## src/rtl/decoder_scan_nto2n.sv

```systemverilog
// Registered N-to-2^N one-cold decoder with 74138-style enables and auto-scan.
// Ports: clk_i, rst_n_i, g1_en_i, g2a_en_n_i, g2b_en_n_i, mode_i, select_i, dwell_i -> yn_o, slot_o, wrap_o.
// Optional macro DECODER_SCAN_BLANK_EN inserts one all-ones cycle between scan slots.
module decoder_scan_nto2n #(
  parameter int SEL_W   = 3,
  parameter int DWELL_W = 8
) (
  input  logic                  clk_i,
  input  logic                  rst_n_i,
  input  logic                  g1_en_i,
  input  logic                  g2a_en_n_i,
  input  logic                  g2b_en_n_i,
  input  logic                  mode_i,
  input  logic [SEL_W-1:0]      select_i,
  input  logic [DWELL_W-1:0]    dwell_i,
  output logic [(1<<SEL_W)-1:0] yn_o,
  output logic [SEL_W-1:0]      slot_o,
  output logic                  wrap_o
);

  localparam int NOUT = 1 << SEL_W;

  localparam logic [1:0] IDLE  = 2'd0;
  localparam logic [1:0] DRIVE = 2'd1;
`ifdef DECODER_SCAN_BLANK_EN
  localparam logic [1:0] BLANK = 2'd2;
`endif

  localparam logic [NOUT-1:0] ONE = NOUT'(1);

  logic [1:0]         state_q, state_d;
  logic [DWELL_W-1:0] cnt_q, cnt_d;
  logic [SEL_W-1:0]   slot_q, slot_d;
  logic [NOUT-1:0]    yn_q, yn_d;
  logic [SEL_W-1:0]   slot_o_q, slot_o_d;
  logic               wrap_q, wrap_d;

  logic               en;
  logic               scan_ok;
  logic [SEL_W-1:0]   slot_nxt;
  logic [NOUT-1:0]    idle_yn;
  logic [SEL_W-1:0]   idle_slot;

  always_comb begin
    en        = g1_en_i & ~g2a_en_n_i & ~g2b_en_n_i;
    scan_ok   = en & mode_i;
    slot_nxt  = slot_q + SEL_W'(1);
    idle_yn   = en ? ~(ONE << select_i) : '1;
    idle_slot = en ? select_i : '0;

    state_d  = state_q;
    cnt_d    = cnt_q;
    slot_d   = slot_q;
    yn_d     = yn_q;
    slot_o_d = slot_o_q;
    wrap_d   = 1'b0;

    unique case (state_q)
      IDLE: begin
        if (scan_ok) begin
          state_d  = DRIVE;
          cnt_d    = '0;
          slot_d   = '0;
          yn_d     = ~ONE;
          slot_o_d = '0;
        end else begin
          yn_d     = idle_yn;
          slot_o_d = idle_slot;
        end
      end
      DRIVE: begin
        if (!scan_ok) begin
          // disable wins over any advance or wrap in the same cycle
          state_d  = IDLE;
          cnt_d    = '0;
          slot_d   = '0;
          yn_d     = idle_yn;
          slot_o_d = idle_slot;
        end else if (cnt_q >= dwell_i) begin
          // >= so a dwell shrink below the count advances at once
          cnt_d  = '0;
          slot_d = slot_nxt;
`ifdef DECODER_SCAN_BLANK_EN
          state_d  = BLANK;
          yn_d     = '1;
          slot_o_d = '0;
`else
          yn_d     = ~(ONE << slot_nxt);
          slot_o_d = slot_nxt;
          wrap_d   = (slot_nxt == '0);
`endif
        end else begin
          cnt_d    = cnt_q + DWELL_W'(1);
          yn_d     = ~(ONE << slot_q);
          slot_o_d = slot_q;
        end
      end
`ifdef DECODER_SCAN_BLANK_EN
      BLANK: begin
        if (!scan_ok) begin
          state_d  = IDLE;
          cnt_d    = '0;
          slot_d   = '0;
          yn_d     = idle_yn;
          slot_o_d = idle_slot;
        end else begin
          // slot already advanced on entry to BLANK
          state_d  = DRIVE;
          cnt_d    = '0;
          yn_d     = ~(ONE << slot_q);
          slot_o_d = slot_q;
          wrap_d   = (slot_q == '0);
        end
      end
`endif
      default: begin
        state_d  = IDLE;
        cnt_d    = '0;
        slot_d   = '0;
        yn_d     = '1;
        slot_o_d = '0;
      end
    endcase
  end

  always_ff @(posedge clk_i or negedge rst_n_i) begin
    if (!rst_n_i) begin
      state_q  <= IDLE;
      cnt_q    <= '0;
      slot_q   <= '0;
      yn_q     <= '1;
      slot_o_q <= '0;
      wrap_q   <= 1'b0;
    end else begin
      state_q  <= state_d;
      cnt_q    <= cnt_d;
      slot_q   <= slot_d;
      yn_q     <= yn_d;
      slot_o_q <= slot_o_d;
      wrap_q   <= wrap_d;
    end
  end

  assign yn_o   = yn_q;
  assign slot_o = slot_o_q;
  assign wrap_o = wrap_q;

endmodule

```

## config.mk

```make
export PLATFORM = asap7
export DESIGN_NAME = decoder_scan_nto2n
export DESIGN_NICKNAME = d
export VERILOG_FILES = /design/src/rtl/decoder_scan_nto2n.sv
export SDC_FILE = /design/constraint.sdc
export NUM_CORES = 1
export LEC_CHECK = 0
export ABC_AREA = 1
export BUFFER_PORTS_ARGS = -buffer_cell BUFx2_ASAP7_75t_R
export CORE_ASPECT_RATIO = 1.2
export CORE_MARGIN = 1.2
export CORE_UTILIZATION = 55
export CORNER = TC
export CTS_CLUSTER_DIAMETER = 15
export DETAILED_ROUTE_END_ITERATION = 10
export PLACE_DENSITY = 0.91
export SETUP_SLACK_MARGIN = 40.0
export SLEW_MARGIN = 20
export SYNTH_ARGS = -nofsm -noshare
export SYNTH_HDL_FRONTEND = slang
export SYNTH_SLANG_ARGS = --single-unit
```

## constraint.sdc

```tcl
# times in ps, capacitances in fF
create_clock -name clk_i -period 480 [get_ports clk_i]
set_input_delay 96 -clock clk_i [delete_from_list [all_inputs] [get_ports clk_i]]
set_output_delay 96 -clock clk_i [all_outputs]
set_load 3 [all_outputs]
```

# Yosys cells after proc, flatten, opt, wreduce, memory -nomap -nowiden
# Index checks and enable logic that the tools add are counted.
# totals
reg_bits,25
output_inout_bits,12
# op_classes
add_sub_neg,2
n_lt_le_gt_ge,1
n_eq_ne,3
n_shift,3
mux,23
bitwise_logic,8
reduce_logical,3
# op_table
operator,n
8-bit two-way mux,7
8-bit case mux with 2 select lines,2
8-bit NOT,3
1-bit by 3-bit << shifter with 8-bit output (first input constant),3
3-bit two-way mux,6
3-bit case mux with 2 select lines,2
8-bit by 1-bit adder with 8-bit output (second input constant),1
8-bit greater-or-equal comparator,1
2-bit two-way mux,2
2-bit inequality test (second input constant),2
2-bit case mux with 2 select lines,1
3-bit by 1-bit adder with 3-bit output (second input constant),1
1-bit bitwise AND,3
3-bit zero test,1
1-bit two-way mux,3
2-bit by 1-bit == test with 1-bit output (second input constant),1
2-bit zero test,1
1-bit NOT,2
2-bit AND reduction,1

# Logic depth before layout (Yosys ltp)
# logic_depth
ltp_word,6
ltp_mapped,9
mapped_depth_nobuf,8

# Worst setup path after synthesis
# No wires, ideal clock.
# synth_path
kind,input -> register
start,input port dwell_i[7]
end,"register slot_o_q[2], in the netlist slot_o[2]"
setup_ps,27.2
t_arrival_ps,263.4
required_time_ps,452.8
slack_ps,189.4
cell_stages,8
path_cell_list,XOR2x2 -> NAND2x2 -> OAI21x1 -> INVx2 -> OAI21x1 -> NAND3x1 -> NOR2x1 -> OAI21x1
# synth_between
elab_chain_len,4
# synth_rtl
item,line_no,text
from (decl),15,"input logic [DWELL_W-1:0] dwell_i,"
8-bit greater-or-equal comparator,79,end else if (cnt_q >= dwell_i) begin
3-bit two-way mux,--,
3-bit two-way mux,72,if (!scan_ok) begin
3-bit case mux with 2 select lines,58,unique case (state_q)
net slot_o_d[2],35,"logic [SEL_W-1:0] slot_o_q, slot_o_d;"
to (signal assigned),139,slot_o_q <= slot_o_d;
to (decl),35,
# The timed path passes the listed nets, and every way through them passes these cells.
# A chain may end at the register's enable or synchronous reset.

# Final worst setup path
# layout_path
start,register cnt_q[5]
end,"register yn_q[0], in the netlist yn_o[0]"
# layout_between
elab_chain_len,4
# layout_rtl
item,line_no,text
from (decl),32,"logic [DWELL_W-1:0] cnt_q, cnt_d;"
from (signal assigned),136,cnt_q <= cnt_d;
8-bit greater-or-equal comparator,79,
8-bit two-way mux,79,
8-bit two-way mux,72,
8-bit case mux with 2 select lines,58,
net yn_d[0],34,"logic [NOUT-1:0] yn_q, yn_d;"
to (signal assigned),138,yn_q <= yn_d;
to (decl),34,
# The timed path passes the listed nets, and every way through them passes these cells.

==> results.json <==
{
  "hold_path.class": "in -> async",
  "totalWireLength_um": 355,
  "endpoint_kind": "flop",
  "gp_congestion": 0.4756,
  "status": "finished, final reports clean",
  "clkTransAtPathRegs_ps": 42,
  "synth_warnings": 1,
  "crit_top_cell": "OAI21x1",
  "p_comb_frac": 0.204,
  "port_buffers": 28,
  "m3_length_um": 177,
  "ys_seq_elements": 24,
  "grt.total_usage": 0.05919,
  "ios": 29,
  "synth_common_cells": "INVx1, DFFASRHQNx1, NAND2x1",
  "fin_crit_sh": 0.6312,
  "num_antenna_cells": 0,
  "num_rows": 26,
  "max_clock_freq_ghz": 3.301,
  "clk_latency_ps": 50,
  "cpMaxStageDelayCell": "DFFASRHQNx1",
  "swShare": 0.3618,
  "hold_buffers": 0,
  "rsz0062_at_grt": "false",
  "hold_viol": 0,
  "drc": 0,
  "leakage_nw": 20.61,
  "synthCells": 182,
  "cts_buffer_depth": 2,
  "cts.sinks": 24,
  "synth_cell_types": 29,
  "critPathBufInv": 1,
  "die_area_um2": 80.72,
  "cts_tree": "built",
  "vias_per_cell": 5.553,
  "r2r_start": "cnt_q[5]",
  "cap_violations": 0,
  "pwr-share-seq": 0.495,
  "fin_skew_ps": 5.289,
  "initial_core_util": 0.5706,
  "synth_area_per_cell_um2": 0.1307,
  "drv_slew": 0,
  "critPathLaunchType": "flop",
  "vias": 1577,
  "dpl.hpwl_um": 300.2,
  "cts_setup_buffers": 0,
  "dp_cells": 280,
  "cts_resized": 0,
  "critPathKind": "reg -> reg",
  "drtAntennaViolNets": 0,
  "yosys.area.top_type": "DFFASRHQNx1",
  "setup_violations": 0,
  "syn_area_um2": 23.80,
  "critPathTopFamily": "flip-flops",
  "root_buffer": "BUFx2",
  "synth_seq_area_share": 0.3824,
  "p_sw_w": 0.00003064,
  "cp.required_ps": 510,
  "core_um2": 41.70,
  "synthDominantCellAreaShare": 0.3824,
  "p_int_w": 0.00005403,
  "die_w_um": 8.404,
  "grt_max_degree": 25,
  "synth_most_common_cell": "INVx1",
  "nNetsFinal": 250,
  "cp_cell_sequence": "XOR2x2, NAND2x2, NOR2x2, INVx2, OAI21x1, NAND3x1, NOR2x1, OAI21x1",
  "grt_pass1_vias": 1555,
  "p_per_area_mw_per_mm2": 3003,
  "area_delta_synth_final_pct": 18.50,
  "rrSetupSlack_ps": 177,
  "cp_max_fo": 6,
  "clockPowerShare": 0.301,
  "grt_first_pass_wirelength_um": 622,
  "m4WireLength_um": 31,
  "fin_crit_ps": 303.0,
  "async_flop_share": 1.000,
  "wl_m2_um": 128,
  "die_h_um": 9.605,
  "ir_drop_mv": 1.016,
  "h-tree-depth": 1,
  "ys.flop_type": "DFFASRHQNx1",
  "drt_iter0_drc": 33,
  "drtPass1Iterations": 2,
  "arrival_ps": 333,
  "r2r_end": "yn_o[0]",
  "tightest_slew_ps": 115.7,
  "gr-total-overflow": 0,
  "relSlewSlack": 0.6384,
  "r2r_cells": 8,
  "final_cells": 284,
  "drive_gt1_frac": 0.2543,
  "critPathMaxStageDelay_ps": 94,
  "wl_per_cell_um": 1.250,
  "yosys-top-cells-area": "DFFASRHQNx1, OAI21x1, NAND2x1",
  "cts_buffers": 3,
  "finalSetupTns_ps": 0
}
## area by class of cell
cell class,count,area [um^2]
inverters,38,1.706
repair buffers,28,2.041
tie cells,24,1.050
flip-flops and latches,24,9.098
fillers,227,13.50
clock inverters,1,0.07290
well taps,52,1.516
multi-input cells,114,12.50
clock buffers,3,0.2187
## power groups by stage
stage	logic (W)	registers, W	clock network [W]
2_1_floorplan	0.0000124	0.0000427	0
4_1_cts	0.0000173	0.0000420	0.0000263
6_report	0.0000173	0.0000419	0.0000255
3_3_place_gp	0.0000170	0.0000434	0
3_5_place_dp	0.0000172	0.0000435	0
5_1_grt	0.0000184	0.0000421	0.0000280
## layer usage
metal | up-vias | global-route usage | share of wire
M6 | 0 | 0 | 0
M3 | 72 | 0.1247 | 0.50
M4 | 18 | 0.01730 | 0.087
M7 | - | 0 | 0
M2 | 842 | 0.1217 | 0.36
M1 | 645 | - | -
M5 | 0 | 0.02381 | 0.048
## per-stage QoR
stage          hold WS [ps]    util  setup WS [ps]  total power (W)  instance area, um^2
6_report              56.88  0.6762          177.0       0.00008469                28.20
5_1_grt               54.13  0.6762          166.9       0.00008841                28.20
4_1_cts               55.93  0.6762          176.4       0.00008550                28.20
3_5_place_dp          78.20  0.6692          152.9       0.00006076                27.91
3_3_place_gp          77.22  0.6692          156.1       0.00006047                27.91
2_1_floorplan         69.33       -          189.4       0.00005508                24.80
## cells by family after synthesis
| group | Yosys count | share of synthesized area |
|---|---|---|
| buffers and inverters | 43 | 0.09069 |
| xor gates and xnor gates | 9 | 0.06066 |
| DFF | 24 | 0.3824 |
| AOI/OAI and AO/OA | 40 | 0.1955 |
| and+or+nand+nor | 65 | 0.2690 |
| other | 1 | 0.001838 |
## flip-flops by register name (all words and copies together) (netlist names)
name,flops
cnt_q,8
wrap_o,1
slot_q,3
yn_o,8
slot_o,3
state_q,1
## how the worst max path moves through the flow
stage / start / endpoint / slack [ps] / depth (start not counted)
floorplan: dwell_i[7] / slot_o[2] / 189 / 8
global placement: dwell_i[7] / yn_o[0] / 156 / 9
detailed placement: dwell_i[7] / yn_o[0] / 153 / 9
CTS: cnt_q[7] / yn_o[0] / 176 / 8
global route: cnt_q[7] / yn_o[0] / 167 / 8
finish: cnt_q[5] / yn_o[0] / 177 / 8
## cells in the final DEF, fill, tap and decap left out, drive strengths merged
cell type | netlist | final
INV | 38 | 39
BUF | 5 | 31
DFFASRHQN | 24 | 24
TIEHI | 1 | 24
NAND2 | 20 | 20
NOR2 | 20 | 20
AND3 | 17 | 17
OAI21 | 14 | 14
AOI21 | 12 | 12
XOR2 | 8 | 8
AO21 | 6 | 6
AND2 | 4 | 4
NAND3 | 3 | 3
OAI22 | 2 | 2
OA21 | 2 | 2
AOI22 | 1 | 1
NOR3 | 1 | 1
AOI211 | 1 | 1
XNOR2 | 1 | 1
AO32 | 1 | 1
AO22 | 1 | 1
(Power assumes the default switching activity.)
